**src/rtl/add_sub.sv**
```systemverilog
// Accumulating add/subtract calculator: signed-magnitude operand entry, two's
// complement accumulator, sticky overflow, one operation per button press.
module add_sub #(
  parameter int W = 11
) (
  input  logic         Clock,
  input  logic         Clear,
  input  logic         Equals,
  input  logic         Add,
  input  logic         Subtract,
  input  logic [W-1:0] Number,
  output logic [W-1:0] Result,
  output logic         Overflow,
  output logic [2:0]   dbg_state
);

  typedef enum logic [2:0] {
    X_INIT   = 3'd0,
    X_LOAD_A = 3'd1,
    X_ADD    = 3'd2,
    X_SUB    = 3'd3,
    X_WAIT   = 3'd4
  } state_t;

  state_t       state_q, state_d;
  logic [W-1:0] a_q, a_d;
  logic [W-1:0] result_q, result_d;
  logic         overflow_q, overflow_d;

  logic [W-1:0] number_tc;
  logic [W-1:0] b_op;
  logic [W-1:0] low_sum;
  logic [1:0]   msb_sum;
  logic [W-1:0] r;
  logic         c0;
  logic         ovf;

  // Negating a zero magnitude yields zero, so negative zero needs no special case.
  always_comb begin
    number_tc = {1'b0, Number[W-2:0]};
    if (Number[W-1]) begin
      number_tc = -{1'b0, Number[W-2:0]};
    end
  end

  // Split the add at the MSB so the carry into and out of it are both visible.
  always_comb begin
    c0      = (state_q == X_SUB);
    b_op    = c0 ? ~number_tc : number_tc;
    low_sum = {1'b0, a_q[W-2:0]} + {1'b0, b_op[W-2:0]} + {{(W-1){1'b0}}, c0};
    msb_sum = {1'b0, a_q[W-1]} + {1'b0, b_op[W-1]} + {1'b0, low_sum[W-1]};
    r       = {msb_sum[0], low_sum[W-2:0]};
    ovf     = low_sum[W-1] ^ msb_sum[1];
  end

  always_comb begin
    state_d    = state_q;
    a_d        = a_q;
    result_d   = result_q;
    overflow_d = overflow_q;
    unique case (state_q)
      X_INIT: begin
        if (!overflow_q) begin
          if (Equals)        state_d = X_LOAD_A;
          else if (Add)      state_d = X_ADD;
          else if (Subtract) state_d = X_SUB;
        end
      end
      X_LOAD_A: begin
        a_d      = number_tc;
        result_d = number_tc;
        state_d  = X_WAIT;
      end
      X_ADD, X_SUB: begin
        if (ovf) begin
          overflow_d = 1'b1;
        end else begin
          a_d      = r;
          result_d = r;
        end
        state_d = X_WAIT;
      end
      X_WAIT: begin
        if (!Equals && !Add && !Subtract) state_d = X_INIT;
      end
      default: state_d = X_INIT;
    endcase
  end

  always_ff @(posedge Clock) begin
    if (Clear) begin
      state_q    <= X_INIT;
      a_q        <= '0;
      result_q   <= '0;
      overflow_q <= 1'b0;
    end else begin
      state_q    <= state_d;
      a_q        <= a_d;
      result_q   <= result_d;
      overflow_q <= overflow_d;
    end
  end

  assign Result    = result_q;
  assign Overflow  = overflow_q;
  assign dbg_state = state_q;

endmodule

```
**config.mk**
```make
export PLATFORM = asap7
export DESIGN_NAME = add_sub
export DESIGN_NICKNAME = d
export VERILOG_FILES = /design/src/rtl/add_sub.sv
export SDC_FILE = /design/constraint.sdc
export NUM_CORES = 1
export LEC_CHECK = 0
export BUFFER_PORTS_ARGS = -buffer_cell BUFx2_ASAP7_75t_R
export CAP_MARGIN = 15
export CORE_MARGIN = 0.5
export CORE_UTILIZATION = 52
export CORNER = WC
export DETAILED_ROUTE_END_ITERATION = 8
export PLACE_DENSITY = 0.7
export SYNTH_ARGS = -nofsm -noshare
export SYNTH_HDL_FRONTEND = slang
export SYNTH_SLANG_ARGS = --single-unit
```
**constraint.sdc**
```tcl
# times in ps, capacitances in fF
create_clock -name Clock -period 2720 [get_ports Clock]
set_input_delay 544 -clock Clock [delete_from_list [all_inputs] [get_ports Clock]]
set_output_delay 544 -clock Clock [all_outputs]
set_load 5 [all_outputs]
```
**asap7_excerpts/config.mk**
```make
# Excerpt of asap7/config.mk
# The design's config.mk overrides what is set with ?=.
export DONT_USE_CELLS          = *x1p*_ASAP7* *xp*_ASAP7*
export DONT_USE_CELLS          += SDF* ICG*
export IO_PLACER_H             ?= M4
export IO_PLACER_V             ?= M5
export MIN_ROUTING_LAYER       ?= M2
export MIN_CLK_ROUTING_LAYER   ?= M4
export MAX_ROUTING_LAYER       ?= M7
```
**asap7_excerpts/tech.lef**
```lef
# Excerpt of asap7/lef/asap7_tech_1x_201209.lef
LAYER M1
  TYPE ROUTING ;
  DIRECTION VERTICAL ;
  PITCH 0.036 ;
  WIDTH 0.018 ;
END M1
LAYER M2
  TYPE ROUTING ;
  DIRECTION HORIZONTAL ;
  WIDTH 0.018 ;
  PITCH 0.045 0.036 ;
END M2
LAYER M3
  TYPE ROUTING ;
  DIRECTION VERTICAL ;
  PITCH 0.036 ;
  WIDTH 0.018 ;
END M3
LAYER M4
  TYPE ROUTING ;
  DIRECTION HORIZONTAL ;
  PITCH 0.048 ;
  WIDTH 0.024 ;
END M4
LAYER M5
  TYPE ROUTING ;
  DIRECTION VERTICAL ;
  PITCH 0.048 ;
  WIDTH 0.024 ;
END M5
LAYER M6
  TYPE ROUTING ;
  DIRECTION HORIZONTAL ;
  PITCH 0.064 ;
  WIDTH 0.032 ;
END M6
LAYER M7
  TYPE ROUTING ;
  DIRECTION VERTICAL ;
  PITCH 0.064 ;
  WIDTH 0.032 ;
  TYPE ROUTING ;
  DIRECTION VERTICAL ;
END M7
# Excerpt of asap7/lef/asap7sc7p5t_28_R_1x_220121a.lef
SITE asap7sc7p5t
  CLASS CORE ;
  SIZE 0.054 BY 0.270 ;
END asap7sc7p5t
```
**asap7_excerpts/setRC.tcl**
```tcl
# Excerpt of asap7/setRC.tcl
# kohm/um and fF/um, for estimates until the routed wires are extracted.
set_layer_rc -layer M2 -resistance 4.62311E-02 -capacitance 1.84542E-01
set_layer_rc -layer M3 -resistance 3.63251E-02 -capacitance 1.53955E-01
set_layer_rc -layer M4 -resistance 2.03083E-02 -capacitance 1.89434E-01
set_layer_rc -layer M5 -resistance 1.93005E-02 -capacitance 1.71593E-01
set_layer_rc -layer M6 -resistance 1.18619E-02 -capacitance 1.76146E-01
set_layer_rc -layer M7 -resistance 1.25311E-02 -capacitance 1.47030E-01
set_wire_rc -signal -resistance 3.23151E-02 -capacitance 1.73323E-01
set_wire_rc -clock -resistance 5.13971E-02 -capacitance 1.44549E-01
```
**asap7_excerpts/cells.lib**
```liberty
/* Parts of the Liberty data used for synthesis and timing (excerpt, values as in the source).
   Cells: for some kinds of gate, the type with the most instances after synthesis of the first run.
   It also covers part of the worst setup path after synthesis of the first run. Delay tables are
   given for some arcs of that path, cut to the rows and columns near its slews and loads. Of an
   arc's conditions, only those that set its delay on the path are kept. Further tables are
   examples, with their first few index points only. All files have the units and conditions of the
   first. Everything else is left out. */
/* asap7/lib/NLDM/asap7sc7p5t_AO_RVT_SS_nldm_211120.lib.gz */
library (asap7sc7p5t_AO_RVT_SS_nldm_211120) {
  delay_model : table_lookup;
  capacitive_load_unit (1,ff);
  leakage_power_unit : "1pW";
  time_unit : "1ps";
  voltage_unit : "1V";
  nom_temperature : 100;
  nom_voltage : 0.63;
  operating_conditions (PVT_0P63V_100C) {
    process : 1;
    temperature : 100;
    voltage : 0.63;
  }
  lu_table_template (delay_template_7x7_x1) {
    variable_1 : input_net_transition;
    variable_2 : total_output_net_capacitance;
  }
  cell (AO21x1_ASAP7_75t_R) {
    area : 0.08748;
    pin (Y) {
      direction : output;
      function : "(A1 * A2) + (B)";
      max_capacitance : 46.08;
      timing () {
        related_pin : "B";
        timing_sense : positive_unate;
        timing_type : combinational;
        when : "(!A1 * A2)";
        cell_rise (delay_template_7x7_x1) {
          index_1 ("40, 80");
          index_2 ("0.72, 1.44, 2.88");
          values ( \
            "30.6768, 35.6699, 45.143", \
            "38.6171, 43.681, 53.1996" \
          );
        }
      }
    }
    pin (A1) {
      direction : input;
      capacitance : 0.514506;
    }
    pin (A2) {
      direction : input;
      capacitance : 0.528252;
    }
    pin (B) {
      direction : input;
      capacitance : 0.529141;
    }
  }
}
/* asap7/lib/NLDM/asap7sc7p5t_INVBUF_RVT_SS_nldm_220122.lib.gz */
library (asap7sc7p5t_INVBUF_RVT_SS_nldm_211120) {
  lu_table_template (delay_template_7x7_x1) {
    variable_1 : input_net_transition;
    variable_2 : total_output_net_capacitance;
  }
  cell (BUFx2_ASAP7_75t_R) {
    area : 0.0729;
    pin (Y) {
      direction : output;
      function : "A";
      max_capacitance : 92.16;
      timing () {
        related_pin : "A";
        timing_sense : positive_unate;
        timing_type : combinational;
        cell_rise (delay_template_7x7_x1) {
          index_1 ("5, 10, 20, 40, 80");
          index_2 ("2.88, 5.76, 11.52");
          values ( \
            "29.7048, 39.3654, 58.0474", \
            "31.6256, 41.1868, 59.9505", \
            "35.1704, 44.8399, 63.53", \
            "41.9959, 51.6744, 70.2806", \
            "52.3365, 62.1418, 80.8792" \
          );
        }
      }
    }
    pin (A) {
      direction : input;
      capacitance : 0.5065;
    }
  }
  cell (INVx1_ASAP7_75t_R) {
    area : 0.04374;
    leakage_power () {
      value : 707.158;
    }
    pin (Y) {
      direction : output;
      function : "!A";
      max_capacitance : 46.08;
    }
    pin (A) {
      direction : input;
      capacitance : 0.578766;
    }
  }
}
/* asap7/lib/NLDM/asap7sc7p5t_OA_RVT_SS_nldm_211120.lib.gz */
library (asap7sc7p5t_OA_RVT_SS_nldm_211120) {
  lu_table_template (delay_template_7x7_x1) {
    variable_1 : input_net_transition;
    variable_2 : total_output_net_capacitance;
  }
  cell (OA211x2_ASAP7_75t_R) {
    area : 0.11664;
    pin (Y) {
      direction : output;
      function : "(A1 * B * C) + (A2 * B * C)";
      max_capacitance : 92.16;
      timing () {
        related_pin : "B";
        timing_sense : positive_unate;
        timing_type : combinational;
        when : "(A1 * A2 * C)";
        cell_fall (delay_template_7x7_x1) {
          index_1 ("10, 20");
          index_2 ("1.44, 2.88, 5.76");
          values ( \
            "54.3689, 60.5942, 70.3764", \
            "57.5715, 63.7942, 73.5612" \
          );
        }
      }
    }
    pin (A1) {
      direction : input;
      capacitance : 0.452518;
    }
    pin (A2) {
      direction : input;
      capacitance : 0.481403;
    }
    pin (B) {
      direction : input;
      capacitance : 0.364942;
    }
    pin (C) {
      direction : input;
      capacitance : 0.375156;
    }
  }
  cell (OA21x2_ASAP7_75t_R) {
    area : 0.10206;
    leakage_power () {
      value : 2495.68;
    }
    pin (Y) {
      direction : output;
      function : "(A1 * B) + (A2 * B)";
      max_capacitance : 92.16;
    }
    pin (A1) {
      direction : input;
      capacitance : 0.513005;
    }
    pin (A2) {
      direction : input;
      capacitance : 0.542924;
    }
    pin (B) {
      direction : input;
      capacitance : 0.531608;
    }
  }
}
/* asap7/lib/NLDM/asap7sc7p5t_SIMPLE_RVT_SS_nldm_211120.lib.gz */
library (asap7sc7p5t_SIMPLE_RVT_SS_nldm_211120) {
  lu_table_template (delay_template_7x7_x1) {
    variable_1 : input_net_transition;
    variable_2 : total_output_net_capacitance;
  }
  power_lut_template (power_template_7x7_x1) {
    variable_1 : input_transition_time;
    variable_2 : total_output_net_capacitance;
  }
  cell (AND4x1_ASAP7_75t_R) {
    area : 0.10206;
    pin (Y) {
      direction : output;
      function : "(A * B * C * D)";
      max_capacitance : 46.08;
      timing () {
        related_pin : "B";
        timing_sense : positive_unate;
        timing_type : combinational;
        cell_rise (delay_template_7x7_x1) {
          index_1 ("10, 20");
          index_2 ("0.72, 1.44");
          values ( \
            "42.3584, 48.8892", \
            "44.5637, 51.158" \
          );
        }
      }
    }
    pin (A) {
      direction : input;
      capacitance : 0.553061;
    }
    pin (B) {
      direction : input;
      capacitance : 0.510941;
    }
    pin (C) {
      direction : input;
      capacitance : 0.507309;
    }
    pin (D) {
      direction : input;
      capacitance : 0.526481;
    }
  }
  cell (FAx1_ASAP7_75t_R) {
    area : 0.20412;
    pin (CON) {
      direction : output;
      function : "(!A * !B) + (!A * !CI) + (!B * !CI)";
      max_capacitance : 46.08;
      timing () {
        related_pin : "CI";
        timing_sense : negative_unate;
        timing_type : combinational;
        when : "(A * !B)";
        cell_fall (delay_template_7x7_x1) {
          index_1 ("40, 80, 160");
          index_2 ("0.72, 1.44");
          values ( \
            "31.6799, 38.2585", \
            "41.8858, 50.4605", \
            "55.2905, 67.4817" \
          );
        }
      }
    }
    pin (SN) {
      direction : output;
      function : "(A * B * !CI) + (A * !B * CI) + (!A * B * CI) + (!A * !B * !CI)";
      max_capacitance : 46.08;
    }
    pin (A) {
      direction : input;
      capacitance : 1.68142;
    }
    pin (B) {
      direction : input;
      capacitance : 1.83977;
    }
    pin (CI) {
      direction : input;
      capacitance : 1.3961;
    }
  }
  cell (OR3x1_ASAP7_75t_R) {
    area : 0.08748;
    pin (Y) {
      direction : output;
      function : "(A) + (B) + (C)";
      max_capacitance : 46.08;
      timing () {
        related_pin : "A";
        timing_sense : positive_unate;
        timing_type : combinational;
        cell_rise (delay_template_7x7_x1) {
          index_1 ("20, 40");
          index_2 ("0.72, 1.44");
          values ( \
            "24.4764, 29.3513", \
            "29.8602, 34.7739" \
          );
        }
      }
    }
    pin (A) {
      direction : input;
      capacitance : 0.549179;
    }
    pin (B) {
      direction : input;
      capacitance : 0.510903;
    }
    pin (C) {
      direction : input;
      capacitance : 0.511424;
    }
  }
  cell (XNOR2x2_ASAP7_75t_R) {
    area : 0.16038;
    leakage_power () {
      value : 3279.96;
    }
    pin (Y) {
      direction : output;
      function : "(A * B) + (!A * !B)";
      max_capacitance : 92.16;
      internal_power () {
        related_pin : "B";
        when : "!A";
        rise_power (power_template_7x7_x1) {
          index_1 ("5, 10, 20");
          index_2 ("1.44, 2.88, 5.76");
          values ( \
            "0.379542, 0.384957, 0.390199", \
            "0.376069, 0.38137, 0.386632", \
            "0.372643, 0.377975, 0.383263" \
          );
        }
      }
    }
    pin (A) {
      direction : input;
      capacitance : 0.902191;
    }
    pin (B) {
      direction : input;
      capacitance : 0.858791;
    }
  }
}
```
# Use of the excerpt's cells after synthesis of the first run

Instances and area:

| library cell     | number | area (um2) |
|---|---|---|
| XNOR2x2          | 26     | 4.170 |
| INVx1            | 24     | 1.050 |
| OA21x2           | 23     | 2.347 |
| BUFx2            | 18     | 1.312 |
| OR3x1            | 12     | 1.050 |
| OA211x2          | 10     | 1.166 |
| AO21x1           | 9      | 0.787 |
| AND4x1           | 8      | 0.816 |
| FAx1             | 2      | 0.408 |
| other types (28) | 147    | 19.698 |
| all cells        | 279    | 32.805 |

# Slew, load and delay along the worst setup path after synthesis of the first run

No wires, ideal clock.

Kind: input to register
Arrival at the input port: 544.0 ps

Arcs:

| library cell | timing arc | transitions | slew at the input (ps) | load capacitance (fF) | cell delay (ps) | arrival at the output (ps) |
|---|---|---|---|---|---|---|
| BUFx2        | A->Y       | rise->rise  | 0.0                    | 6.24                  | 39.1            | 583.1 |
| BUFx2        | A->Y       | rise->rise  | 49.6                   | 7.03                  | 58.3            | 641.4 |
| AND2x2       | B->Y       | rise->rise  | 55.6                   | 0.86                  | 40.4            | 681.8 |
| XNOR2x2      | B->Y       | rise->fall  | 15.9                   | 1.70                  | 55.7            | 737.5 |
| XNOR2x2      | B->Y       | fall->fall  | 20.2                   | 1.84                  | 45.0            | 782.6 |
| FAx1         | B->CON     | fall->rise  | 21.0                   | 3.12                  | 67.1            | 849.7 |
| FAx1         | CI->CON    | rise->fall  | 121.3                  | 0.51                  | 45.7            | 895.4 |
| BUFx2        | A->Y       | fall->fall  | 54.0                   | 5.56                  | 56.1            | 951.4 |
| OR4x1        | D->Y       | fall->fall  | 35.4                   | 0.46                  | 59.9            | 1011.3 |
| OA31x2       | B1->Y      | fall->fall  | 19.7                   | 0.36                  | 40.9            | 1052.2 |
| OA211x2      | B->Y       | fall->fall  | 15.2                   | 0.37                  | 51.4            | 1103.6 |
| AO32x1       | B2->Y      | fall->fall  | 19.1                   | 1.36                  | 51.6            | 1155.2 |
| OA221x2      | C->Y       | fall->fall  | 24.9                   | 0.82                  | 42.0            | 1197.3 |
| AOI211x1     | B->Y       | fall->rise  | 18.3                   | 2.55                  | 40.0            | 1237.3 |
| AO21x1       | B->Y       | rise->rise  | 70.6                   | 0.51                  | 35.3            | 1272.6 |
| AND4x1       | B->Y       | rise->rise  | 15.1                   | 0.53                  | 41.7            | 1314.3 |
| AND4x1       | D->Y       | rise->rise  | 20.4                   | 0.55                  | 45.0            | 1359.2 |
| OR3x1        | A->Y       | rise->rise  | 21.2                   | 0.52                  | 23.5            | 1382.7 |

Arrival time: 1382.7 ps
Data required time: 2691.7 ps
Path slack: 1309.0 ps

==> results of run 1 <==
==> stage by stage <==
stage	area (µm²)	setup WS, ps
after detailed placement	34.8	1272
final	35.1	1341
after floorplan	32.8	1309
after global placement	34.8	1284
after CTS	35.1	1344
after global routing	35.1	1316
==> synthesized netlist by cell type (9+ instances only) <==
library cell	number	share of area, %
OR3x1	12	3.2
NAND2x1	13	3.5
DFFHQNx1	15	13
OA211x2	10	3.6
OR4x1	10	3.1
AND3x1	12	3.2
AND2x2	16	4.3
INVx1	24	3.2
AO21x1	9	2.4
BUFx2	18	4.0
NOR3x1	10	4.9
XNOR2x2	26	13
OA21x2	23	7.2
NOR2x1	15	4.0
==> worst max path at each step <==
stage               cells after the start  slack, ps                      to
floorplan                              18       1309  Result[9]$_SDFFE_PP0P_
detailed placement                     16       1272  Result[9]$_SDFFE_PP0P_
CTS                                    16       1344  Result[9]$_SDFFE_PP0P_
global placement                       16       1284  Result[9]$_SDFFE_PP0P_
finish                                 16       1341  Result[9]$_SDFFE_PP0P_
global route                           16       1316  Result[9]$_SDFFE_PP0P_
==> report_power, final <==
group,switching (mW),internal (mW)
clock,0.00174,0.00116
sequential,0.00138,0.00655
combinational,0.00961,0.00904
==> layout make-up <==
type	count	area [µm²]	share of cell area, %
multi-input cells	214	25.3	72.1
flip-flops and latches	15	4.37	12.5
repair buffers	31	2.26	6.44
well taps	58	1.69	4.82
inverters	26	1.18	3.37
clock buffers	4	0.292	0.831
==> logic make-up after synthesis <==
kind of cell	count (synthesis)	share of synthesized area (%)
adder cells (fa/ha/maj)	4	2.04
flip-flops	15	13.3
XOR/XNOR	28	13.7
AND/OR/NAND/NOR	107	32.3
AO/OA/AOI/OAI	75	29.1
buffers and inverters	50	9.56
==> sequential cells by signal (all words and copies together), names as in the netlist <==
register / cells
dbg_state: 3
Overflow: 1
Result: 11
==> critical path: cells and delay by family <==
family	cells	cell delay (ps)
simple gates	5	241
fa+ha+maj	2	185
compound gates	6	276
buf+inv	1	71
xor+xnor	2	103
==> per-layer routing <==
| metal | up-vias | global-route usage, % | share of wire [%] |
|---|---|---|---|
| M5 | 0 | 1.37 | 2.6 |
| M7 | - | 0 | 0 |
| M4 | 27 | 2.42 | 6.4 |
| M6 | 0 | 0 | 0 |
| M2 | 1354 | 21.4 | 38 |
| M1 | 998 | - | - |
| M3 | 103 | 22.0 | 53 |
==> flow_summary.toml, run 1 <==
[route]
wirelength_m2_um = 232
route.m3.wl_um = 325
drcViolationCount = 0
wirelength_um = 614
wire_per_inst_um = 1.76
dr.first_iter.drc_count = 41
vias = 2482
routed_via_density = 7.13
dr_wl_m4_um = 39
dr.pass1.iters = 2
antenna_left = 0

[layout]
drive_gt1_share_pct = 44.8
fillers = 378
fin_cells = 348
n_antenna_cell = 0
synthToLayoutAreaGrowth_pct = 6.98
final_cell_mix = "BUFx2, XNOR2x2, INVx1"
final_common_cell = "BUFx2"
nNetsFinal = 309
fin_util_pct = 56.8

[die]
io_pins = 31
die_h_um = 8.94
placementRows = 29
dieArea_um2 = 80.0
core_um2 = 61.7
dieWidth_um = 8.94
start_util_pct = 53.1

[grt]
grt_pass1_vias = 2310
grt_first_pass_wirelength_um = 1010
grt_max_degree = 22
grt_util_all_layers_pct = 9.87
grt-ovfl-total = 0

[placed_design]
post-place-cells = 344
gp_congestion = 0.530
port_buffers = 30
dp_hpwl_um = 484

[logic_synthesis]
synth_seq_area_share_pct = 13.3
ys_warn_count = 1
ys_async_sr_fraction_pct = 0
ys.flop_type = "DFFHQNx1"
syn-mean-instance-area_um2 = 0.118
syn-cell-area_um2 = 32.8
synth_cell_type_count = 37
syn_nets = 297
synth_seq_cells = 15
netlist_instances = 279

[timing]
hold_ws_ps = 110
relSlewSlack_pct = 30.5
drv_slew = 0
fin_crit_ps = 1379
finClkSkew_ps = 4.99
max_freq_ghz = 0.725
hold_violations = 0
rsz0062_at_grt = "false"
post-route-period-util_pct = 50.7
setup-tns-final_ps = 0
setup-violations-final = 0
worstMarginPinSlew_ps = 223

[critical_path]
worst_path_max_delay_cell = "FAx1"
cp-start-kind = "primary input"
endpoint_kind = "flip-flop"
reg2reg_depth = 15
timing.rr.start = "dbg_state[2]$_SDFFE_PP0P_"
cp.required_ps = 2766
crit_path_max_incr_delay_ps = 114
critPathMaxFanout = 21
reg2reg_to = "Result[9]$_SDFFE_PP0P_"
crit_start = "Number[10]"
critical_path_class = "in -> reg"
crit_chain = "BUFx2 > AND2x2 > XNOR2x2 > XNOR2x2 > FAx1 > FAx1 > OR4x1 > OA31x2 > OA211x2 > AO32x1 > OA221x2 > AOI211x1 > AO21x1 > AND4x1 > AND4x1 > OR3x1"
reg2reg_setup_slack_ps = 1708
worstPathArrival_ps = 1426

[clock_tree]
htreeDepth = 1
cts_root_buf = "BUFx2"
clkSinkCount = 15
insertion_delay_ps = 65
postCtsHoldBufs = 0
cts_resized = 0
cts_buffer_depth = 2
cts_tree = "built"
cts_buffers = 3
path_clk_slew_ps = 45
post-cts-setup-buffers = 0

[worst_hold_path]
hold_depth = 2
hold_path.class = "reg -> reg"
holdPathEnd = "Overflow$_SDFFE_PP0P_"
holdCritStartpoint = "Overflow$_SDFFE_PP0P_"

[flow_run]
drv_cap = 0

[power_and_ir_drop]
p_total_uw = 29.9
vdd_drop_max_mv = 0.270
p_leak_nw = 389
power.density_cell_area_nw_per_um2 = 851

[run_status]
status = "finished, final reports clean"
Power figures use the tool's default switching activity.
==> run 2: changes to the inputs <==
ABC_AREA = 1   (was default)
PLACE_DENSITY = 0.72   (was 0.7)
clock period = 1240 ps   (was 2720 ps; I/O delays follow)
==> flow_summary.toml, run 2 <==
[die]
placementRows = 31
start_util_pct = 54.0
dieWidth_um = 9.61
dieArea_um2 = 92.4
core_um2 = 71.4
io_pins = 31
die_h_um = 9.61

[layout]
drive_gt1_share_pct = 24.7
synthToLayoutAreaGrowth_pct = 5.21
largest_reg_flops = 11
nNetsFinal = 379
final_common_cell = "OAI21x1"
final_cell_mix = "OAI21x1, AOI21x1, INVx1"
n_antenna_cell = 0
fin_util_pct = 56.9

[run_status]
status = "finished, final reports clean"

[clock_tree]
htreeDepth = 1
path_clk_slew_ps = 45
cts_buffers = 3
insertion_delay_ps = 66
cts_buffer_depth = 2
cts_tree = "built"
post-cts-setup-buffers = 0
cts_root_buf = "BUFx2"
clkSinkCount = 15
cts_resized = 0
postCtsHoldBufs = 0

[route]
wirelength_um = 664
vias = 2766
wire_per_inst_um = 1.57
drcViolationCount = 0
dr.first_iter.drc_count = 26
dr.pass1.iters = 2
antenna_left = 0
routed_via_density = 6.55

[logic_synthesis]
synth_cell_type_count = 30
syn_nets = 357
syn-mean-instance-area_um2 = 0.114
netlist_instances = 339
ys_top_cells_by_count = "OAI21x1, AOI21x1, INVx1"
synth_top_cell_by_area = "OAI21x1"
ys_async_sr_fraction_pct = 0
synth_seq_cells = 15
synth_area_leaders = "OAI21x1, AOI21x1, DFFHQNx1"
syn-cell-area_um2 = 38.6
yosysMostFrequentCell = "OAI21x1"
synth_top_area_share_pct = 16.6
ys_warn_count = 1
synth_seq_area_share_pct = 11.3
ys.flop_type = "DFFHQNx1"

[placed_design]
port_buffers = 30
gp_congestion = 0.519
dp_hpwl_um = 550

[timing]
max_freq_ghz = 1.11
hold_violations = 0
drv_slew = 0
setup-violations-final = 0
rsz0062_at_grt = "false"
setup-tns-final_ps = 0
post-route-period-util_pct = 72.6
worstMarginPinSlew_ps = 221
relSlewSlack_pct = 31.0
finClkSkew_ps = 4.39
fin_crit_ps = 900

[power_and_ir_drop]
sw_frac_of_total_pct = 51.3
switchingPower_uw = 37.2
p_leak_nw = 421
power_frac_seq_pct = 23.1
vdd_drop_max_mv = 0.486
p_int_uw = 34.9
power.density_cell_area_nw_per_um2 = 1790
clockPowerShare_pct = 8.9
p_comb_share_pct = 68.0
p_total_uw = 72.5

[critical_path]
cp-start-kind = "primary input"
worstPathArrival_ps = 945
endpoint_kind = "flip-flop"
cp.required_ps = 1285
critPathMaxFanout = 11
critical_path_class = "in -> reg"

[grt]
grt_pass1_vias = 2687
grt-ovfl-total = 0
grt_util_all_layers_pct = 9.80
grt_first_pass_wirelength_um = 1150
grt_max_degree = 22

[flow_run]
drv_cap = 0

[worst_hold_path]
hold_path.class = "reg -> reg"
## run 2: power groups by stage
stage                     registers [mW]  logic (mW)  clock network (mW)
after floorplan                   0.0171      0.0448                   0
after global placement            0.0173      0.0493                   0
after detailed placement          0.0173      0.0495                   0
after CTS                         0.0168      0.0497             0.00652
after global routing              0.0170      0.0520             0.00680
final                             0.0168      0.0493             0.00644
## run 2: stage by stage
stage          instances  setup WS [ps]  hold slack, ps  area (µm²)
2_1_floorplan        339            436            93.1        38.6
6_report             422            340            95.9        40.6
3_3_place_gp         418            275            97.0        40.3
4_1_cts              422            339            98.4        40.6
5_1_grt              422            309             102        40.6
3_5_place_dp         418            266             101        40.3
## run 2: cell families after synthesis
group | synth area share, %
AOI/OAI and AO/OA | 37.6
buffers and inverters | 12.5
DFF | 11.3
xor gates and xnor gates | 4.57
and+or+nand+nor | 32.5
adders and majority gates | 1.40
## run 2: worst paths after layout
path / start / endpoint / slack (ps) / cells after the start
worst max-delay path: Number[10] / Result[4]$_SDFFE_PP0P_ / 340 / 14
worst min-delay path: Overflow$_SDFFE_PP0P_ / dbg_state[0]$_SDFFE_PP0P_ / 96 / 1
worst max register to register: dbg_state[1]$_SDFFE_PP0P_ / Result[4]$_SDFFE_PP0P_ / 400 / 15
worst min register to register: Overflow$_SDFFE_PP0P_ / dbg_state[0]$_SDFFE_PP0P_ / 96 / 1
## run 2: worst max-delay path, stage by stage
cell and delay (ps):
BUFx2 61, INVx2 59, AO22x1 62, XOR2x2 50
FAx1 59, MAJx2 53, AOI21x1 23, OAI21x1 48
INVx2 25, OAI21x1 36, OAI21x1 22, OAI21x1 111
NOR2x1 62, NOR2x2 21
## run 2: area by class of cell
type,instances,area (µm²)
clock buffer,4,0.292
fill,400,30.8
inverter,51,2.42
multi-input combinational,258,29.4
sequential,15,4.37
tap,62,1.81
timing repair buffer,32,2.33
## run 2: layer usage
layer	track usage, %	vias up	routed length, µm
M1	-	1150	-
M2	24.2	1480	277
M3	19.8	122	321
M4	1.28	14	53
M5	1.85	0	11
M6	0	0	0
M7	0	-	0
